[src/rtl/vga_timing_gen.sv]
// 640x480@60 Hz VGA raster timing: pixel divider, column/row counters, sync decode,
// sync/blank delay line matching the colour source latency, and registered DAC outputs.
module vga_timing_gen #(
    parameter int unsigned H_VISIBLE  = 640,
    parameter int unsigned H_FRONT    = 16,
    parameter int unsigned H_SYNC     = 96,
    parameter int unsigned H_BACK     = 48,
    parameter int unsigned V_VISIBLE  = 480,
    parameter int unsigned V_FRONT    = 10,
    parameter int unsigned V_SYNC     = 2,
    parameter int unsigned V_BACK     = 33,
    parameter int unsigned CLK_DIV    = 2,
    parameter int unsigned PIPE_DELAY = 2
) (
    input  logic        CLK,
    input  logic        Reset,
    input  logic [2:0]  iRGB,
    output logic [10:0] oCol,
    output logic [9:0]  oRow,
    output logic        oPixelEn,
    output logic        oFrameStart,
    output logic        oHSync,
    output logic        oVSync,
    output logic [2:0]  oRGB
);

    localparam int unsigned H_TOTAL  = H_VISIBLE + H_FRONT + H_SYNC + H_BACK;
    localparam int unsigned V_TOTAL  = V_VISIBLE + V_FRONT + V_SYNC + V_BACK;
    localparam int unsigned HS_START = H_VISIBLE + H_FRONT;
    localparam int unsigned HS_END   = HS_START + H_SYNC;
    localparam int unsigned VS_START = V_VISIBLE + V_FRONT;
    localparam int unsigned VS_END   = VS_START + V_SYNC;
    localparam int unsigned PW       = 3 * PIPE_DELAY;

    logic [3:0]  r_div;
    logic [10:0] r_col;
    logic [9:0]  r_row;
    logic        r_hsync;
    logic        r_vsync;
    logic [2:0]  r_rgb;

    logic        w_pix_en;
    logic        w_hs_n;
    logic        w_vs_n;
    logic        w_vis;
    logic [2:0]  w_decode;
    logic [2:0]  w_tap;

    assign w_pix_en = (r_div == 4'(CLK_DIV - 1));

    // Pixel divider and raster counters
    always_ff @(posedge CLK) begin
        if (Reset) begin
            r_div <= 4'd0;
            r_col <= 11'd0;
            r_row <= 10'd0;
        end else begin
            r_div <= w_pix_en ? 4'd0 : r_div + 4'd1;
            if (w_pix_en) begin
                if (r_col == 11'(H_TOTAL - 1)) begin
                    r_col <= 11'd0;
                    r_row <= (r_row == 10'(V_TOTAL - 1)) ? 10'd0 : r_row + 10'd1;
                end else begin
                    r_col <= r_col + 11'd1;
                end
            end
        end
    end

    assign w_hs_n   = !((r_col >= 11'(HS_START)) && (r_col < 11'(HS_END)));
    assign w_vs_n   = !((r_row >= 10'(VS_START)) && (r_row < 10'(VS_END)));
    assign w_vis    = (r_col < 11'(H_VISIBLE)) && (r_row < 10'(V_VISIBLE));
    assign w_decode = {w_hs_n, w_vs_n, w_vis};

    // Sync/visible delay line, one 3-bit stage per CLK of colour source latency
    if (PIPE_DELAY == 0) begin : g_nopipe
        assign w_tap = w_decode;
    end else begin : g_pipe
        logic [PW-1:0] r_pipe;
        always_ff @(posedge CLK) begin
            if (Reset) begin
                r_pipe <= {PIPE_DELAY{3'b110}};
            end else begin
                r_pipe <= (r_pipe << 3) | PW'(w_decode);
            end
        end
        assign w_tap = r_pipe[PW-1 -: 3];
    end

    always_ff @(posedge CLK) begin
        if (Reset) begin
            r_hsync <= 1'b1;
            r_vsync <= 1'b1;
            r_rgb   <= 3'b000;
        end else begin
            r_hsync <= w_tap[2];
            r_vsync <= w_tap[1];
            r_rgb   <= w_tap[0] ? iRGB : 3'b000;
        end
    end

    assign oCol        = r_col;
    assign oRow        = r_row;
    assign oPixelEn    = w_pix_en;
    assign oFrameStart = (r_div == 4'd0) && (r_col == 11'd0) && (r_row == 10'd0);
    assign oHSync      = r_hsync;
    assign oVSync      = r_vsync;
    assign oRGB        = r_rgb;

endmodule
[config.mk]
export PLATFORM = asap7
export DESIGN_NAME = vga_timing_gen
export DESIGN_NICKNAME = d
export VERILOG_FILES = /design/src/rtl/vga_timing_gen.sv
export SDC_FILE = /design/constraint.sdc
export NUM_CORES = 1
export LEC_CHECK = 0
export BUFFER_PORTS_ARGS = -buffer_cell BUFx2_ASAP7_75t_R
export CAP_MARGIN = 20
export CORE_ASPECT_RATIO = 1.25
export CORE_MARGIN = 1.2
export CORE_UTILIZATION = 45
export CORNER = BC
export DETAILED_ROUTE_END_ITERATION = 8
export PLACE_DENSITY = 0.7
export SLEW_MARGIN = 10
export SYNTH_ARGS = -nofsm -noshare
export SYNTH_HDL_FRONTEND = slang
export SYNTH_SLANG_ARGS = --single-unit
[constraint.sdc]
# times in ps, capacitances in fF
create_clock -name CLK -period 440 [get_ports CLK]
set_input_delay 66 -clock CLK [delete_from_list [all_inputs] [get_ports CLK]]
set_output_delay 66 -clock CLK [all_outputs]
set_load 5 [all_outputs]
==> metrics.txt, run 1 <==
TritonRoute pass-1 iters=3; final wirelength=408 um; Area Overhead vs Synth=17.2%; hold endpoint=g_pipe.r_pipe[5]; Ys Warns=1; antenna cells=0; Critical Path Sink Type=output port; Lkg Pwr=17.6 nW; Layout Nets=220; fin. max-slew vios=0; Crit path largest cell delay=55 ps; die span in y=10.5 um; Final Hold Fails=0; Compound-Gate Fraction of Synth Area=0.0873; Core Footprint=50.3 um2; post-synth cell types=29; RSZ-0062 raised after global routing=no; simple-gate share of the synthesized area=0.344; Root Driver=BUFx2; maxcap violations=0; post-route setup TNS=0 ps; Worst Path Class, Setup=reg2out; wire per inst=1.49 um; CP Data Required Time=374 ps; vias in the first global route=1,528; power per cell area=8280 nW/um2; Final Non-Filler Cells=274; share of layout cells above drive strength 1=0.329; largest net degree at the start of global routing=22; placed cell count=266; antenna-violating nets left=0; R2R Setup Slk=204 ps; Hold Crit Class=reg2reg; I/O pin cnt=33; htree depth=2; Min-Delay Startpoint=g_pipe.r_pipe[2]; placer congestion estimate=0.483; run status=finished, final reports clean; Die Area=94.0 um2; Relative slew margins=0.630; Place WS=197 ps; xor and xnor area share after synthesis=0.0409; CTS resizes=0; Final HPWL DP=310 um; GRT Util Overall=0.0557; CP max FO=7; Total Power=0.232 mW; post-synthesis net count=190; Skew-Pair Late Insertion Delay=39 ps; critical-path cell list=AND4x1, AND5x1, AND4x1, AND5x1, BUFx2; Tcrit/Tclk final=0.654; VDD IR max=1.75 mV; Setup Fix Bufs, Post-CTS=0; Max Fclk=3480 MHz; syn avg cell area=0.129 um2; CTS Buffer Depth=2; Clock Sink Count=36; residual DRC count=0; R2R Path Start=r_div[0]; clk_skew=3.46 ps; Post-Syn Instances=185; Cell Area, Synth=23.9 um2; clock buffer count from CTS=5; Vias=1,594; Startpoint Class=flip-flop; Yosys reg bits=36; cell count of the worst hold path=1; Overflow after GRT=0; post-synthesis adder-cell area fraction=0; Worst Hold Slack=30.0 ps; Finish-stage setup viols=0; Setup WS post-layout=152 ps; Die X=8.92 um; FF-to-FF path depth=5; Initial DRC Count=30; cts hold-fix bufs=0; largest family of logic cells by synthesized area=simple AND/OR/NAND/NOR gates; Worst-Margin Slew=118 ps; Vias/cell=5.82; TritonCTS clock tree=built; signal arrival time at the worst endpoint=222 ps; Initial Utilization=0.475; Worst path slowest cell=DFFHQNx1; IO buf count=32; sequential area share after synthesis=0.440; first-pass GRT wire length=667 um; Clock transition at path regs=24 ps; post-route minimum period=288 ps; FP Rows=29; worst r2r dst=oRow[8]
final cells by class:
cell class,count,area [um2]
multi-input combinational,112,11.3
fill,291,22.3
clock buffer,8,0.948
inverter,28,1.22
sequential,36,10.5
timing repair buffer,32,2.33
tap,58,1.69
layout by cell type (no fill, tap or decap), drive strengths merged:
| cell | netlist | routed |
|---|---|---|
| DFFHQN | 36 | 36 |
| OAI21 | 5 | 5 |
| OA22 | 1 | 1 |
| NOR2 | 8 | 8 |
| BUF | 9 | 40 |
| INV | 28 | 28 |
| NOR3 | 1 | 1 |
| OA211 | 1 | 1 |
| NAND3 | 1 | 1 |
| OR3 | 15 | 15 |
| AO21 | 5 | 5 |
| AND4 | 4 | 4 |
| XOR2 | 1 | 1 |
| AND2 | 9 | 9 |
| OAI22 | 1 | 1 |
| XNOR2 | 5 | 5 |
| AND3 | 14 | 14 |
| OR5 | 3 | 3 |
| AND5 | 6 | 6 |
| AOI21 | 3 | 3 |
| NAND2 | 12 | 12 |
| OA21 | 3 | 3 |
| OR2 | 9 | 9 |
| OR4 | 5 | 5 |
cells by family (layout without fill, tap and decap cells):
group                  Yosys count  after routing
AND/OR/NAND/NOR                 87             87
buffers and inverters           37             68
flip-flops                      36             36
AO/OA/AOI/OAI                   19             19
XOR/XNOR                         6              6
worst max-delay path by stage:
stage,endpoint,cells past startpoint,startpoint
6_report,oFrameStart,5,oCol[7]
5_1_grt,oFrameStart,5,oCol[7]
4_1_cts,oFrameStart,5,oCol[7]
3_5_place_dp,oFrameStart,5,oCol[7]
3_3_place_gp,oFrameStart,5,oCol[7]
2_1_floorplan,oFrameStart,4,oCol[7]
routing by layer:
layer	routed length (um)	global-route usage	up-vias
M3	201	0.113	79
M2	153	0.109	818
M6	0	0	0
M1	-	-	674
M5	16	0.0224	0
M7	0	0	-
M4	37	0.0265	23
cell usage after synthesis:
cell | count | area, um2
AOI21x1 | 3 | 0.350
NAND2x1 | 12 | 1.05
XNOR2x2 | 4 | 0.642
OR5x1 | 3 | 0.350
OR4x2 | 1 | 0.117
OR3x1 | 13 | 1.14
AND5x1 | 6 | 0.700
AND3x1 | 14 | 1.22
OR2x2 | 9 | 0.787
NOR2x1 | 8 | 0.700
OA211x2 | 1 | 0.117
OA21x2 | 3 | 0.306
OA22x2 | 1 | 0.146
OR3x2 | 1 | 0.102
NAND3x1 | 1 | 0.160
INVx1 | 28 | 1.22
OAI22x1 | 1 | 0.146
AND2x2 | 9 | 0.787
OR3x4 | 1 | 0.131
NOR3x1 | 1 | 0.160
XOR2x2 | 1 | 0.160
OR4x1 | 4 | 0.408
BUFx6f | 3 | 0.437
XNOR2x1 | 1 | 0.175
AO21x1 | 5 | 0.437
BUFx2 | 6 | 0.437
DFFHQNx1 | 36 | 10.5
OAI21x1 | 5 | 0.583
AND4x1 | 4 | 0.408
critical path: cells and delay by family, from the launching register on:
kind | cells | cell delay, ps
DFF | 1 | 55
and+or+nand+nor | 4 | 107
buffers and inverters | 1 | 20
registers in the layout, summed over array words and instances (netlist names):
name and count:
r_div 4, g_pipe.r_pipe 6, oCol 11, oRGB 3, oHSync 1, oVSync 1, oRow 10
where the power goes:
part	total (mW)	internal, mW	switching [mW]
Clock	0.0937	0.0514	0.0423
Sequential	0.125	0.124	0.00154
Combinational	0.0127	0.00529	0.00736
metrics by stage:
step	instance area [um2]	util
finish	28.0	0.556
global route	28.0	0.556
CTS	28.0	0.556
detailed placement	27.0	0.537
global placement	27.0	0.537
floorplan	23.9	-
No activity file was read; power rests on OpenSTA's default activity.
==> run 2, diff against run 1 <==
--- a/config.mk
+++ b/config.mk
@@ -5,6 +5,7 @@
 export SDC_FILE = /design/constraint.sdc
 export NUM_CORES = 1
 export LEC_CHECK = 0
+export ABC_AREA = 1
 export BUFFER_PORTS_ARGS = -buffer_cell BUFx2_ASAP7_75t_R
 export CAP_MARGIN = 20
 export CORE_ASPECT_RATIO = 1.25
@@ -12,7 +13,7 @@
 export CORE_UTILIZATION = 45
 export CORNER = BC
 export DETAILED_ROUTE_END_ITERATION = 8
-export PLACE_DENSITY = 0.7
+export PLACE_DENSITY = 0.69
 export SLEW_MARGIN = 10
 export SYNTH_ARGS = -nofsm -noshare
 export SYNTH_HDL_FRONTEND = slang
==> constraint.sdc (replaced) <==
# times in ps, capacitances in fF
create_clock -name CLK -period 270 [get_ports CLK]
set_input_delay 40.5 -clock CLK [delete_from_list [all_inputs] [get_ports CLK]]
set_output_delay 40.5 -clock CLK [all_outputs]
set_load 5 [all_outputs]
==> metrics.txt, run 2 <==
run status=finished, final reports clean; residual DRC count=0; Clock transition at path regs=27 ps; Final HPWL DP=399 um; critical-path cell list=AND4x1, AND3x1, AND3x1, BUFx2; Storage cell area=10.5 um2; Skew-Pair Late Insertion Delay=39 ps; fin. max-slew vios=0; Fill cells=374; power per cell area=12,000 nW/um2; Synth area leaders=DFFHQNx1 (35%), NAND2x1 (9.7%), NOR2x1 (7.9%); share of layout cells above drive strength 1=0.358; syn avg cell area=0.124 um2; Worst Path Class, Setup=reg2out; Finish-stage setup viols=0; Vias/cell=5.61; asr flop ratio synth=0; Setup Fix Bufs, Post-CTS=0; post-synth cell types=29; VDD IR max=2.60 mV; vias in the first global route=1,864; Initial Utilization=0.465; share of the synthesized area in the top cell type=0.353; Clock Sink Count=36; CP Data Required Time=230 ps; CP max FO=7; RSZ-0062 raised after global routing=no; first-pass GRT wire length=830 um; post-route minimum period=237 ps; Hold Crit Class=in2reg; Core Footprint=64.0 um2; Root Driver=BUFx2; sequential area share after synthesis=0.353; main flop type after synthesis=DFFHQNx1; FP Rows=33; Tcrit/Tclk final=0.876; I/O pin cnt=33; TritonRoute pass-1 iters=4; CTS resizes=0; clk_skew=3.53 ps; Crit path largest cell delay=63 ps; htree depth=2; final wirelength=487 um; GRT Util Overall=0.0580; Initial DRC Count=20; post-synthesis net count=245; most used cell, CP=AND3x1; multi-input logic area=16.6 um2; Die Area=111 um2; Max Fclk=4230 MHz; Critical Path Sink Type=output port; maxcap violations=0; largest net degree at the start of global routing=15; Area Overhead vs Synth=15.5%; Post-DP Area=33.4 um2; largest area contributor in the netlist=DFFHQNx1; Yosys reg bits=36; Post-Syn Instances=240; TritonCTS clock tree=built; Worst-Margin Slew=92.3 ps; Final Hold Fails=0; antenna-violating nets left=0; Worst path slowest cell=DFFHQNx1; Lkg Pwr=21.0 nW; design area=34.4 um2; Die X=9.68 um; Startpoint Class=flip-flop; Post-synth top cells=DFFHQNx1 (36), INVx1 (35), NAND2x1 (33); most frequent cells in the layout=BUFx2 (37), DFFHQNx1 (36), INVx1 (35); CTS Buffer Depth=2; Relative slew margins=0.712; cts hold-fix bufs=0; Ys Warns=1; top-count cell post-synth=DFFHQNx1; die span in y=11.5 um; IO buf count=32; Cell Area, Synth=29.8 um2; Layout Nets=278; commonest non-fill, non-tap cell in the layout=BUFx2; Overflow after GRT=0; wire per inst=1.43 um; placer congestion estimate=0.510; signal arrival time at the worst endpoint=196 ps; post-route setup TNS=0 ps; Vias=1,906; clock buffer count from CTS=5; max FFs per register=11; antenna cells=0
## run 2: through the flow
| step | worst slack (ps) | util | hold WS (ps) | std cells | power [mW] |
|---|---|---|---|---|---|
| after floorplan | 91.4 | - | 30.4 | 240 | 0.259 |
| after global placement | 78.5 | 0.522 | 30.6 | 332 | 0.268 |
| after detailed placement | 76.0 | 0.522 | 30.8 | 332 | 0.269 |
| after CTS | 31.7 | 0.537 | 8.25 | 340 | 0.416 |
| after global routing | 25.5 | 0.537 | 6.62 | 340 | 0.424 |
| final | 33.4 | 0.537 | 8.75 | 340 | 0.414 |
## run 2: metal layers
layer,vias up,routed length [um],global-route usage
M7,-,0,0
M4,22,36,0.0205
M1,803,-,-
M5,0,16,0.0202
M2,1014,183,0.121
M3,67,250,0.120
M6,0,0,0
## run 2: final cells by class
cell class,count,area share
tap,66,0.0560
clock buffer,8,0.0276
timing repair buffer,33,0.0704
inverter,42,0.0581
multi-input combinational,155,0.483
sequential,36,0.305
## run 2: kinds of logic (layout without fill, tap and decap cells)
| family | Yosys count | count (layout) | share of synthesized area |
|---|---|---|---|
| buffers and inverters | 49 | 83 | 0.0901 |
| xor gates and xnor gates | 6 | 6 | 0.0323 |
| DFF | 36 | 36 | 0.353 |
| and+or+nand+nor | 125 | 125 | 0.433 |
| AOI/OAI and AO/OA | 24 | 24 | 0.0916 |
## run 2: path summary, 6_finish.rpt
kind,depth (start not counted),slack [ps],startpoint,endpoint
hold reg to reg,1,30,g_pipe.r_pipe[0],g_pipe.r_pipe[3]
hold / removal,2,9,iRGB[1],oRGB[1]
setup reg to reg,7,78,oCol[4],oCol[10]
setup / recovery,4,33,oRow[4],oFrameStart
## run 2: worst max-delay path, delay by kind of cell (launching register included)
family / cells / cell delay (ps)
buffers and inverters: 1 / 20
flip-flops: 1 / 63
AND/OR/NAND/NOR: 3 / 72
## run 2: report_power, final
part / total, mW / internal (mW) / switching, mW
combinational: 0.0490 / 0.0187 / 0.0302
sequential: 0.211 / 0.205 / 0.00571
clock: 0.154 / 0.0838 / 0.0706
==> run 3, diff against run 2 <==
--- a/config.mk
+++ b/config.mk
@@ -6,14 +6,14 @@
 export NUM_CORES = 1
 export LEC_CHECK = 0
 export ABC_AREA = 1
-export BUFFER_PORTS_ARGS = -buffer_cell BUFx2_ASAP7_75t_R
 export CAP_MARGIN = 20
 export CORE_ASPECT_RATIO = 1.25
 export CORE_MARGIN = 1.2
 export CORE_UTILIZATION = 45
 export CORNER = BC
 export DETAILED_ROUTE_END_ITERATION = 8
-export PLACE_DENSITY = 0.69
+export DONT_BUFFER_PORTS = 1
+export PLACE_DENSITY = 0.64
 export SLEW_MARGIN = 10
 export SYNTH_ARGS = -nofsm -noshare
 export SYNTH_HDL_FRONTEND = slang
==> metrics.txt, run 3 (synthesized netlist as in run 2, its figures left out) <==
most frequent cells in the layout=DFFHQNx1 (36), INVx1 (35), NAND2x1 (33); Min-Delay Startpoint=Reset; first-pass GRT wire length=817 um; Clock transition at path regs=27 ps; Worst Path Class, Setup=reg2out; Clock Sink Count=36; CP max FO=7; Final HPWL DP=395 um; clock buffer count from CTS=5; Overflow after GRT=0; post-route setup TNS=0 ps; Vias/cell=5.66; largest net degree at the start of global routing=21; CTS resizes=0; GRT Util Overall=0.0587; Fill cells=357; htree depth=2; clk_skew=3.75 ps; RSZ-0062 raised after global routing=no; I/O pin cnt=33; wire per inst=1.60 um; fin. max-slew vios=0; Final Hold Fails=0; IO buf count=0; TritonCTS clock tree=built; CTS Buffer Depth=2; Crit. Startpoint=oRow[4]; max FFs per register=11; maxcap violations=0; final wirelength=498 um; placer congestion estimate=0.503; FP Rows=33; Startpoint Class=flip-flop; Root Driver=BUFx2; Layout Nets=249; Vias=1,761; Area Overhead vs Synth=7.10%; Skew-Pair Late Insertion Delay=40 ps; Lkg Pwr=18.6 nW; residual DRC count=0; Die X=9.68 um; CP Data Required Time=230 ps; Worst-Margin Slew=123 ps; VDD IR max=2.06 mV; Tcrit/Tclk final=0.860; Initial Utilization=0.465; antenna-violating nets left=0; Relative slew margins=0.614; signal arrival time at the worst endpoint=192 ps; R2R Path Start=oCol[4]; TritonRoute pass-1 iters=2; Finish-stage setup viols=0; power per cell area=11,300 nW/um2; commonest non-fill, non-tap cell in the layout=DFFHQNx1; antenna cells=0; vias in the first global route=1,727; Total Power=0.360 mW; Hold Crit Class=in2reg; Core Footprint=64.0 um2; Initial DRC Count=27; run status=finished, final reports clean; post-route minimum period=232 ps; Critical Path Sink Type=output port; share of layout cells above drive strength 1=0.282; Die Area=111 um2; Max Fclk=4310 MHz; die span in y=11.5 um
## run 3: cell count changes in the layout (fill, tap and decap cells not counted)
cell and delta:
BUFx2 -28, BUFx12 -2, BUFx3 -1, INVx3 +3
BUFx4f -1
## run 3: layout make-up
| cell class | instances | area (um2) | area share |
|---|---|---|---|
| well taps | 66 | 1.92 | 0.0604 |
| clock inverters | 3 | 0.219 | 0.00686 |
| inverters | 42 | 2.00 | 0.0626 |
| flip-flops and latches | 36 | 10.5 | 0.329 |
| repair buffers | 4 | 0.292 | 0.00914 |
| multi-input cells | 155 | 16.6 | 0.520 |
| clock buffers | 5 | 0.365 | 0.0114 |
## run 3: repair_timing
| action | in CTS | in global routing |
|---|---|---|
| hold buffers | 4 | 0 |
| setup buffers | 0 | 0 |
| endpoints found under the hold margin | 8 | 0 |
## run 3: worst paths after layout
| kind | depth (start not counted) | slack (ps) | endpoint |
|---|---|---|---|
| max | 3 | 38 | oFrameStart |
| min | 2 | 3 | oRow[1] |
| max reg2reg | 7 | 75 | oCol[10] |
| min reg2reg | 1 | 29 | oHSync |
## run 3: layer usage
layer  share of wire  wire, um  GRT usage  vias up
M1                 -         -          -      745
M2              0.38       191      0.120      932
M3              0.49       246      0.117       61
M4             0.082        41     0.0285       23
M5             0.036        18     0.0209        0
M6                 0         0          0        0
M7                 0         0          0        -
## run 3: worst max-delay path, cell delays in order (launching register included)
cell and delay (ps):
DFFHQNx1 64, AND4x1 35, AND3x1 20, AND3x1 31
## run 3: power by group
| part | internal (mW) | switching [mW] | total [mW] |
|---|---|---|---|
| Sequential | 0.205 | 0.00587 | 0.211 |
| Combinational | 0.0149 | 0.0286 | 0.0435 |
| Clock | 0.0313 | 0.0741 | 0.105 |
## run 3: stage by stage
step	cells	utilization	setup WS (ps)	instance area [um2]	hold WS, ps
6_report	311	0.498	37.7	31.9	2.82
5_1_grt	311	0.498	27.8	31.9	0.363
4_1_cts	311	0.498	34.2	31.9	1.89
3_5_place_dp	299	0.485	74.7	31.0	30.7
3_3_place_gp	299	0.485	75.6	31.0	30.5
2_1_floorplan	240	-	91.4	29.8	30.4
